File: src/rtl/freq_div_pkg.sv
// Shared types and constants for the freq_div_sched clock-divider controller.
package freq_div_pkg;
  localparam int DEF_WIDTH = 8;
  localparam int DIV_STOP  = 0;

  typedef enum logic [1:0] {IDLE, PEND, APPLY} state_e;
endpackage

File: src/rtl/freq_div_rr_arb.sv
// Two-way round-robin arbiter; the pointer moves only when a grant is taken.
module freq_div_rr_arb (
  input  logic       clk_i,
  input  logic       rst_i,
  input  logic [1:0] req_i,
  input  logic       en_i,
  input  logic       upd_i,
  output logic [1:0] gnt_o
);
  // ptr_q=1 gives requester 1 priority on a tie
  logic       ptr_q, ptr_d;
  logic [1:0] win;

  assign win[0] = req_i[0] & (~req_i[1] | ~ptr_q);
  assign win[1] = req_i[1] & (~req_i[0] |  ptr_q);
  assign gnt_o  = en_i ? win : 2'b00;
  assign ptr_d  = upd_i ? gnt_o[0] : ptr_q;

  always_ff @(posedge clk_i) begin
    if (rst_i) ptr_q <= 1'b0;
    else       ptr_q <= ptr_d;
  end
endmodule

File: src/rtl/freq_div_sched.sv
// 50%-duty programmable divider with arbitrated, glitch-free ratio updates.
// Optional FREQ_DIV_SCHED_APPLY_NOW_EN adds apply_now to force an early apply.
module freq_div_sched
  import freq_div_pkg::*;
#(
  parameter int WIDTH     = DEF_WIDTH,
  parameter int RESET_DIV = 5
) (
  input  logic             clockin,
  input  logic             reset,
`ifdef FREQ_DIV_SCHED_APPLY_NOW_EN
  input  logic             apply_now,
`endif
  input  logic             req0,
  input  logic [WIDTH-1:0] div0,
  output logic             gnt0,
  input  logic             req1,
  input  logic [WIDTH-1:0] div1,
  output logic             gnt1,
  output logic             busy,
  output logic             done,
  output logic [WIDTH-1:0] cur_div,
  output logic             tick,
  output logic             clockout
);
  state_e           state_q, state_d;
  logic [WIDTH-1:0] cnt_q, cnt_d, cur_q, cur_d, pend_q, pend_d;
  logic             clk_q, clk_d;
  logic [1:0]       gnt;
  logic             xfer, running, at_fall, force_apply, apply;

  freq_div_rr_arb u_arb (
    .clk_i (clockin),
    .rst_i (reset),
    .req_i ({req1, req0}),
    .en_i  (state_q == IDLE),
    .upd_i (xfer),
    .gnt_o (gnt)
  );

`ifdef FREQ_DIV_SCHED_APPLY_NOW_EN
  assign force_apply = apply_now;
`else
  assign force_apply = 1'b0;
`endif

  assign xfer    = |gnt;
  assign running = (cur_q != WIDTH'(DIV_STOP));
  // a falling clockout edge is the only safe point to change the period
  assign at_fall = running & (cnt_q == '0) & clk_q;
  assign apply   = (state_q == PEND) & (~running | at_fall | force_apply);

  always_comb begin
    state_d = state_q;
    pend_d  = pend_q;
    cur_d   = cur_q;
    cnt_d   = cnt_q;
    clk_d   = clk_q;
    tick    = 1'b0;
    case (state_q)
      IDLE:    if (xfer) begin
                 state_d = PEND;
                 pend_d  = gnt[0] ? div0 : div1;
               end
      PEND:    if (apply) state_d = APPLY;
      APPLY:   state_d = IDLE;
      default: state_d = IDLE;
    endcase
    if (apply) begin
      cur_d = pend_q;
      clk_d = 1'b0;
      tick  = clk_q;
      cnt_d = (pend_q == WIDTH'(DIV_STOP)) ? '0 : pend_q - 1'b1;
    end else if (running) begin
      if (cnt_q == '0) begin
        cnt_d = cur_q - 1'b1;
        clk_d = ~clk_q;
        tick  = 1'b1;
      end else begin
        cnt_d = cnt_q - 1'b1;
      end
    end else begin
      cnt_d = '0;
      clk_d = 1'b0;
    end
  end

  always_ff @(posedge clockin) begin
    if (reset) begin
      state_q <= IDLE;
      cnt_q   <= '0;
      cur_q   <= WIDTH'(RESET_DIV);
      pend_q  <= '0;
      clk_q   <= 1'b0;
    end else begin
      state_q <= state_d;
      cnt_q   <= cnt_d;
      cur_q   <= cur_d;
      pend_q  <= pend_d;
      clk_q   <= clk_d;
    end
  end

  assign gnt0     = gnt[0];
  assign gnt1     = gnt[1];
  assign busy     = (state_q == PEND);
  assign done     = (state_q == APPLY);
  assign cur_div  = cur_q;
  assign clockout = clk_q;
endmodule

File: config.mk
export PLATFORM = asap7
export DESIGN_NAME = freq_div_sched
export DESIGN_NICKNAME = d
export VERILOG_FILES = /design/src/rtl/freq_div_pkg.sv /design/src/rtl/freq_div_rr_arb.sv /design/src/rtl/freq_div_sched.sv
export SDC_FILE = /design/constraint.sdc
export NUM_CORES = 1
export LEC_CHECK = 0
export CORE_MARGIN = 1.2
export CORE_UTILIZATION = 44
export CORNER = BC
export CTS_CLUSTER_DIAMETER = 15
export CTS_CLUSTER_SIZE = 16
export DETAILED_ROUTE_END_ITERATION = 16
export DONT_BUFFER_PORTS = 1
export HOLD_SLACK_MARGIN = 15.0
export SYNTH_ARGS = -nofsm -noshare
export SYNTH_HDL_FRONTEND = slang
export SYNTH_SLANG_ARGS = --single-unit
File: constraint.sdc
# times in ps, capacitances in fF
create_clock -name clockin -period 246 [get_ports clockin]
set_input_delay 24.6 -clock clockin [delete_from_list [all_inputs] [get_ports clockin]]
set_output_delay 24.6 -clock clockin [all_outputs]
set_load 2 [all_outputs]
==> impl_metrics.tcl, run 1 <==
set metrics [dict create \
    worst_path_max_delay_cell "DFFHQNx1" \
    via_per_inst 6.78 \
    die_h_um 9.96 \
    fin_skew_ps 3.55 \
    drv_cap 0 \
    wl_per_cell_um 1.89 \
    synth_top_area_share_pct 32.5 \
    worstPathRequired_ps 278 \
    grtUsageTotal_pct 6.59 \
    layout-drive-gt1-share_pct 39.5 \
    ioPinCount 34 \
    syn-num-nets 220 \
    final_hold_viol_count 0 \
    synth.area.top_cells "DFFHQNx1 (32%), OA211x2 (9.3%), AO21x1 (5.6%)" \
    ir_drop_mv 4.89 \
    clock_sinks 28 \
    p_total_w 0.000917 \
    rrSetupSlack_ps 33 \
    maxSlewHeadroom_pct 75.4 \
    rows 27 \
    grt_pass1_vias 1800 \
    cts_made_buffers 3 \
    yosys_warnings 1 \
    synth_xor_area_share_pct 5.16 \
    routed_wl_um 532 \
    cts_resized 0 \
    dp_hpwl_um 419 \
    diodes 0 \
    cts_tree "built" \
    syn_inst 200 \
    io_buffers 0 \
    drc 0 \
    insertion_delay_ps 39 \
    synth_compound_area_share_pct 29.1 \
    yosysUniqueCellTypes 30 \
    power_density_nw_per_um2 32100 \
    syn_area_um2 25.1 \
    synth_fa_ha_area_share_pct 0 \
    die_w_um 9.96 \
    worst_slew_pin_slew_ps 78.8 \
    timing.final.max_slew_violations 0 \
    cp_cell_sequence "AND4x1 -> AO32x1 -> NAND2x1 -> OR3x1 -> AOI21x1 -> BUFx2" \
    end_kind "flop" \
    outcome "finished, final reports clean" \
    ys_seq_elements 28 \
    cts_buffer_depth 2 \
    cpPeakStageDelay_ps 56 \
    crit_arrival_ps 245 \
    vias 1912 \
    yosys.area_share.simple_pct 24.7 \
    p_leak_nw 18.0 \
    setup_tns_ps 0 \
    drt_iter0_drc 55 \
    max_freq_ghz 4.69 \
    grt_pass1_wl_um 849 \
    coreArea_um2 54.7 \
    avgSynthCellArea_um2 0.126 \
    ant_nets 0 \
    crit_type "reg2reg" \
    crit_fanout 9 \
    yosysSeqAreaShare_pct 32.5 \
    first_pass_iters 4 \
    synth_comb_area_leader "compound AO/OA/AOI/OAI gates" \
    gr-total-overflow 0 \
    die_area_um2 99.2 \
    layout.nets 249 \
    syn_to_final_growth_pct 13.6 \
    grt_start_max_net_pins 19 \
    cts-root-buf "BUFx2" \
    hold_path.class "in2reg" \
    globalplace.congestion 0.591 \
    synth_top_area_cell "DFFHQNx1" \
    clk_pin_slew_ps 35 \
    period_share_pct 86.7 \
    rsz0062_at_grt "no" \
    crit_path_start_kind "flop" \
    min_period_ps 213 \
    start_util_pct 45.9 \
    htree_levels 1 \
    finalSetupViolations 0 \
]
==> cell usage after synthesis (all sizes together) <==
library cell  number
AO221              6
NOR3               1
OA31               1
OA211             20
AND4               7
AND2              14
OR3                4
OAI21              5
XNOR2              8
OR2                5
OA21               4
DFFHQN            28
NOR2               4
NAND2             16
INV               25
NAND3              2
AO22               4
AO21              16
AO32               2
BUF               10
OR4                4
OAI22              1
AOI21              5
AND3               5
AND5               3
==> layer usage <==
layer	wire, µm	GRT usage [%]	up-vias
M3	271	14.5	111
M2	196	13.4	1013
M6	0	0	0
M7	0	0	-
M1	-	-	767
M4	46	2.10	21
M5	17	1.62	0
==> layout by cell type (no fill, tap or decap), types with 5 or more instances in the layout <==
| cell type | instances |
|---|---|
| BUFx2 | 32 |
| DFFHQNx1 | 28 |
| INVx1 | 24 |
| OA211x2 | 20 |
| NAND2x1 | 16 |
| AO21x1 | 16 |
| AND2x2 | 13 |
| AND4x1 | 7 |
| XNOR2x2 | 7 |
| AO221x1 | 6 |
| OAI21x1 | 5 |
| AOI21x1 | 5 |
| AND3x1 | 5 |
| OR2x2 | 5 |
| BUFx3 | 5 |
==> flip-flops by register name, indices dropped and copies added (netlist names) <==
register	flops
cnt_q	8
cur_div	8
pend_q	8
state_q	2
clockout	1
u_arb.ptr_q	1
==> final cells by class <==
| type | instances | area [µm²] |
|---|---|---|
| clock buffers | 4 | 0.335 |
| well taps | 54 | 1.57 |
| fillers | 297 | 26.2 |
| inverters | 25 | 1.11 |
| multi-input cells | 137 | 14.8 |
| repair buffers | 34 | 2.55 |
| flip-flops and latches | 28 | 8.16 |
==> metrics by stage <==
stage	instance area, µm²	util [%]	worst slack, ps	hold slack [ps]	cells
final	28.5	52.2	32.8	15.3	282
after global routing	28.5	52.2	25.2	16.1	282
after CTS	28.0	51.2	34.6	15.0	275
after detailed placement	26.1	47.7	44.6	20.7	249
after global placement	26.1	47.7	47.6	20.4	249
after floorplan	25.1	-	66.1	35.7	200
==> power breakdown <==
group | switching (W) | total (W) | internal [W]
Sequential | 0.0000398 | 0.000280 | 0.000240
Combinational | 0.000261 | 0.000557 | 0.000296
Clock | 0.0000533 | 0.0000799 | 0.0000266
Total | 0.000354 | 0.000917 | 0.000563
==> worst max-delay path, delay by kind of cell, from the launching register on <==
kind            cells  cell delay, ps
compound gates      2              43
flops               1              56
simple gates        3              91
buf+inv             1              14
==> path summary, 6_finish.rpt <==
kind                                start  endpoint  cells past startpoint
worst min-delay path                reset  clockout                      2
worst min register to register  pend_q[7]  cnt_q[7]                      2
worst max-delay path             cnt_q[5]  cnt_q[0]                      6
worst max register to register   cnt_q[5]  cnt_q[0]                      6
==> kinds of logic after synthesis <==
group           after synthesis
simple gates                 65
compound gates               64
buf+inv                      35
flops                        28
xor+xnor                      8
==> repair_timing <==
item	CTS	global route
hold buffers	22	7
setup buffers	0	0
endpoints found under the hold margin	20	7
Power figures use the tool's default switching activity.
==> run 2: changes to the inputs <==
--- a/config.mk
+++ b/config.mk
@@ -5,6 +5,7 @@
 export SDC_FILE = /design/constraint.sdc
 export NUM_CORES = 1
 export LEC_CHECK = 0
+export CORE_ASPECT_RATIO = 1.75
 export CORE_MARGIN = 1.2
 export CORE_UTILIZATION = 44
 export CORNER = BC
==> impl_metrics.tcl, run 2 (synthesis gave the netlist of run 1 again) <==
set metrics [dict create \
    globalplace.congestion 0.506 \
    rsz0062_at_grt "no" \
    vias 1909 \
    power_density_nw_per_um2 31600 \
    cp_cell_sequence "AND2x2 -> OR4x1 -> INVx2 -> AO221x1 -> OA211x2 -> BUFx2" \
    wl_m3_um 310 \
    rows 36 \
    maxSlewHeadroom_pct 76.1 \
    cts_tree "built" \
    layout_common_cells "DFFHQNx1 (28), BUFx2 (27), INVx1 (24)" \
    final_common_cell "DFFHQNx1" \
    via_per_inst 6.56 \
    setup_tns_ps 0 \
    clk_pin_slew_ps 32 \
    timing.final.max_slew_violations 0 \
    dp_slack_ps 48.0 \
    multi_input_area_um2 14.8 \
    min_period_ps 209 \
    crit_arrival_ps 240 \
    hold_path.class "in2reg" \
    max_freq_ghz 4.78 \
    worst_path_max_delay_cell "OR4x1" \
    place_inst 264 \
    ant_nets 0 \
    crit_type "reg2reg" \
    wl_per_cell_um 1.84 \
    layout-drive-gt1-share_pct 37.0 \
    p_total_w 0.000895 \
    grtUsageTotal_pct 6.54 \
    cts-root-buf "BUFx2" \
    nFillCells 329 \
    crit_path_start_kind "flop" \
    routed_wl_um 535 \
    crit_fanout 12 \
    grt_start_max_net_pins 19 \
    layout.nets 241 \
    drt_iter0_drc 42 \
    gr-total-overflow 0 \
    drc 0 \
    start_util_pct 45.6 \
    die_h_um 12.4 \
    wl_m2_um 160 \
    grt_pass1_vias 1898 \
    grt_pass1_wl_um 864 \
    final_util_pct 51.4 \
    die_w_um 8.11 \
    htree_levels 1 \
    p_leak_nw 17.4 \
    end_kind "flop" \
    diodes 0 \
    layout.cells.non_filler 291 \
    die_area_um2 101 \
    final_hold_viol_count 0 \
    ir_drop_mv 10.5 \
    coreArea_um2 55.1 \
    fin_ws_ps 36.9 \
    insertion_delay_ps 38 \
    fin_skew_ps 3.47 \
    outcome "finished, final reports clean" \
    cts_made_buffers 3 \
    clock_sinks 28 \
    wl_m4_um 43 \
    cpPeakStageDelay_ps 50 \
    syn_to_final_growth_pct 12.7 \
    period_share_pct 85.0 \
    worstPathRequired_ps 277 \
    worst_slew_pin_slew_ps 76.5 \
    finalSetupViolations 0 \
    cts_buffer_depth 2 \
    crit_buf_inv 2 \
    io_buffers 0 \
    dp_hpwl_um 443 \
    seq_area_um2 8.16 \
    ioPinCount 34 \
    drv_cap 0 \
    first_pass_iters 4 \
    critical-path-top-delay-family "simple AND/OR/NAND/NOR gates" \
]
-- run 2: cell types whose count changed in the layout (fill, tap and decap cells not counted), sizes merged --
| cell | previous run | this run |
|---|---|---|
| BUF | 38 | 29 |
-- run 2: area by class of cell --
class,instances,area share (%)
Timing Repair Buffer,26,6.79
Clock buffer,3,0.772
Tap cell,72,7.41
Inverter,25,3.91
Sequential cell,28,28.8
Multi-Input combinational cell,137,52.3
-- run 2: path summary, 6_finish.rpt --
kind / from / endpoint / slack (ps) / cells past startpoint
max: u_arb.ptr_q / pend_q[7] / 37 / 6
min: reset / clockout / 15 / 2
max reg2reg: u_arb.ptr_q / pend_q[7] / 37 / 6
min reg2reg: pend_q[7] / cnt_q[7] / 47 / 2
-- run 2: where the power goes --
part / total, W / switching (W) / internal (W)
combinational: 0.000540 / 0.000252 / 0.000288
clock: 0.0000664 / 0.0000495 / 0.0000168
sequential: 0.000289 / 0.0000490 / 0.000240
total: 0.000895 / 0.000350 / 0.000545
-- run 2: what timing repair did --
| action | 4_1_cts | 5_1_grt |
|---|---|---|
| hold buffers | 22 | 2 |
| setup buffers | 0 | 0 |
| resized for setup | 0 | 0 |
| hold endpoints to repair | 20 | 2 |
-- run 2: routing by layer --
layer / GRT usage (%) / part of all wire, % / up-vias
M5: 2.22 / 4.1 / 0
M2: 10.3 / 30 / 1038
M4: 2.29 / 8.0 / 23
M6: 0 / 0 / 0
M3: 16.5 / 58 / 97
M7: 0 / 0 / -
M1: - / - / 751
-- run 2: metrics by stage --
stage	area (µm²)	hold WS, ps
2_1_floorplan	25.1	35.7
3_3_place_gp	26.4	20.5
3_5_place_dp	26.4	20.9
4_1_cts	28.2	15.9
5_1_grt	28.3	15.2
6_report	28.3	14.6
==> run 3: changes to the inputs <==
--- a/config.mk
+++ b/config.mk
@@ -5,6 +5,8 @@
 export SDC_FILE = /design/constraint.sdc
 export NUM_CORES = 1
 export LEC_CHECK = 0
+export CELL_PAD_IN_SITES_DETAIL_PLACEMENT = 1
+export CELL_PAD_IN_SITES_GLOBAL_PLACEMENT = 1
 export CORE_ASPECT_RATIO = 1.75
 export CORE_MARGIN = 1.2
 export CORE_UTILIZATION = 44
@@ -14,6 +16,7 @@
 export DETAILED_ROUTE_END_ITERATION = 16
 export DONT_BUFFER_PORTS = 1
 export HOLD_SLACK_MARGIN = 15.0
+export PLACE_DENSITY_LB_ADDON = 0.1
 export SYNTH_ARGS = -nofsm -noshare
 export SYNTH_HDL_FRONTEND = slang
 export SYNTH_SLANG_ARGS = --single-unit
==> impl_metrics.tcl, run 3 (synthesis gave the netlist of run 1 again) <==
set metrics [dict create \
    finalSetupViolations 0 \
    hold_slack_ps 16.7 \
    max_freq_ghz 4.61 \
    die_area_um2 101 \
    ff2ff_path_depth 6 \
    coreArea_um2 55.1 \
    p_total_w 0.000910 \
    grt_start_max_net_pins 19 \
    hold_path_end "u_arb.ptr_q" \
    ant_nets 0 \
    nFillCells 393 \
    hold_path.class "in2reg" \
    dp_hpwl_um 500 \
    fin_skew_ps 3.67 \
    clk_pin_slew_ps 33 \
    clock_sinks 28 \
    drv_cap 0 \
    cts-root-buf "BUFx2" \
    period_share_pct 88.2 \
    cpPeakStageDelay_ps 56 \
    die_h_um 12.4 \
    min_period_ps 217 \
    cts_tree "built" \
    final_common_cell "DFFHQNx1" \
    rsz0062_at_grt "no" \
    p_leak_nw 17.6 \
    drc 0 \
    crit_arrival_ps 248 \
    routed_wl_um 610 \
    wl_per_cell_um 2.09 \
    syn_to_final_growth_pct 13.2 \
    rows 36 \
    layout-drive-gt1-share_pct 37.3 \
    globalplace.congestion 0.519 \
    drt_iter0_drc 32 \
    end_kind "flop" \
    grtUsageTotal_pct 7.40 \
    crit_path_start_kind "flop" \
    cts_buffer_depth 2 \
    grt_pass1_vias 1962 \
    layout_common_cells "DFFHQNx1 (28), BUFx2 (25), INVx1 (24)" \
    cts_made_buffers 3 \
    setup_tns_ps 0 \
    io_buffers 0 \
    worst_slew_pin_slew_ps 82.9 \
    reg2reg_from "cnt_q[5]" \
    rrSetupSlack_ps 29 \
    insertion_delay_ps 38 \
    ir_drop_mv 12.9 \
    cp_cell_sequence "AND4x1 -> AO32x1 -> NAND2x1 -> OR3x1 -> AOI21x1 -> BUFx2" \
    ioPinCount 34 \
    worstPathRequired_ps 277 \
    r2r-end "cnt_q[0]" \
    worst_path_max_delay_cell "DFFHQNx1" \
    maxSlewHeadroom_pct 74.1 \
    crit_fanout 9 \
    gr-total-overflow 0 \
    htree_levels 1 \
    crit_type "reg2reg" \
    via_per_inst 6.39 \
    layout.nets 242 \
    hold_depth 3 \
    hp-start "req0" \
    vias 1865 \
    first_pass_iters 4 \
    final_hold_viol_count 0 \
    diodes 0 \
    die_w_um 8.11 \
    timing.final.max_slew_violations 0 \
    outcome "finished, final reports clean" \
    start_util_pct 45.6 \
    power_density_nw_per_um2 32000 \
    grt_pass1_wl_um 946 \
]
[run 3: cell types whose count changed in the layout (fill, tap and decap cells not counted)]
cell and change:
BUFx2 -2, BUFx3 +3
[run 3: worst max path at each step]
stage | from | endpoint | slack (ps) | depth (start not counted)
2_1_floorplan | cnt_q[0] | cur_div[6] | 66 | 7
3_3_place_gp | cur_div[3] | cnt_q[7] | 46 | 5
3_5_place_dp | cnt_q[5] | cnt_q[7] | 42 | 5
4_1_cts | cnt_q[5] | cnt_q[0] | 31 | 6
5_1_grt | cnt_q[5] | cnt_q[0] | 24 | 6
6_report | cnt_q[5] | cnt_q[0] | 29 | 6
[run 3: timing repair]
action	CTS	global route
resized for setup	0	0
setup buffers	0	0
hold endpoints to repair	19	2
hold buffers	20	2
[run 3: area by class of cell]
cell class | instances | area (µm²) | share of cell area, %
Clock buffer | 3 | 0.219 | 0.769
Inverter | 25 | 1.11 | 3.90
Multi-Input combinational cell | 137 | 14.8 | 52.1
Sequential cell | 28 | 8.16 | 28.7
Tap cell | 72 | 2.10 | 7.38
Timing Repair Buffer | 27 | 2.04 | 7.18
[run 3: critical path: cells and delay by family, from the launching register on]
| family | cells | cell delay [ps] |
|---|---|---|
| simple gates | 3 | 92 |
| flops | 1 | 56 |
| buf+inv | 1 | 14 |
| compound gates | 2 | 44 |
[run 3: power breakdown]
part	total [W]	switching, W	internal [W]	leakage [nW]
clock	0.0000670	0.0000501	0.0000169	0.130
combinational	0.000562	0.000267	0.000295	13.0
sequential	0.000282	0.0000416	0.000240	4.47
total	0.000910	0.000359	0.000552	17.6
[run 3: metrics by stage]
| stage | cells | worst slack, ps | area (µm²) | utilization (%) |
|---|---|---|---|---|
| detailed placement | 267 | 42.5 | 26.6 | 48.3 |
| finish | 292 | 29.0 | 28.4 | 51.6 |
| global route | 292 | 24.4 | 28.4 | 51.6 |
| floorplan | 200 | 66.1 | 25.1 | - |
| global placement | 267 | 45.9 | 26.6 | 48.3 |
| CTS | 290 | 31.4 | 28.3 | 51.3 |
[run 3: routing by layer]
layer / track usage [%] / vias to the layer above / wire (µm)
M3: 19.7 / 91 / 373
M5: 1.77 / 0 / 19
M1: - / 752 / -
M6: 0 / 0 / 0
M4: 2.21 / 21 / 39
M7: 0 / - / 0
M2: 11.3 / 1001 / 178
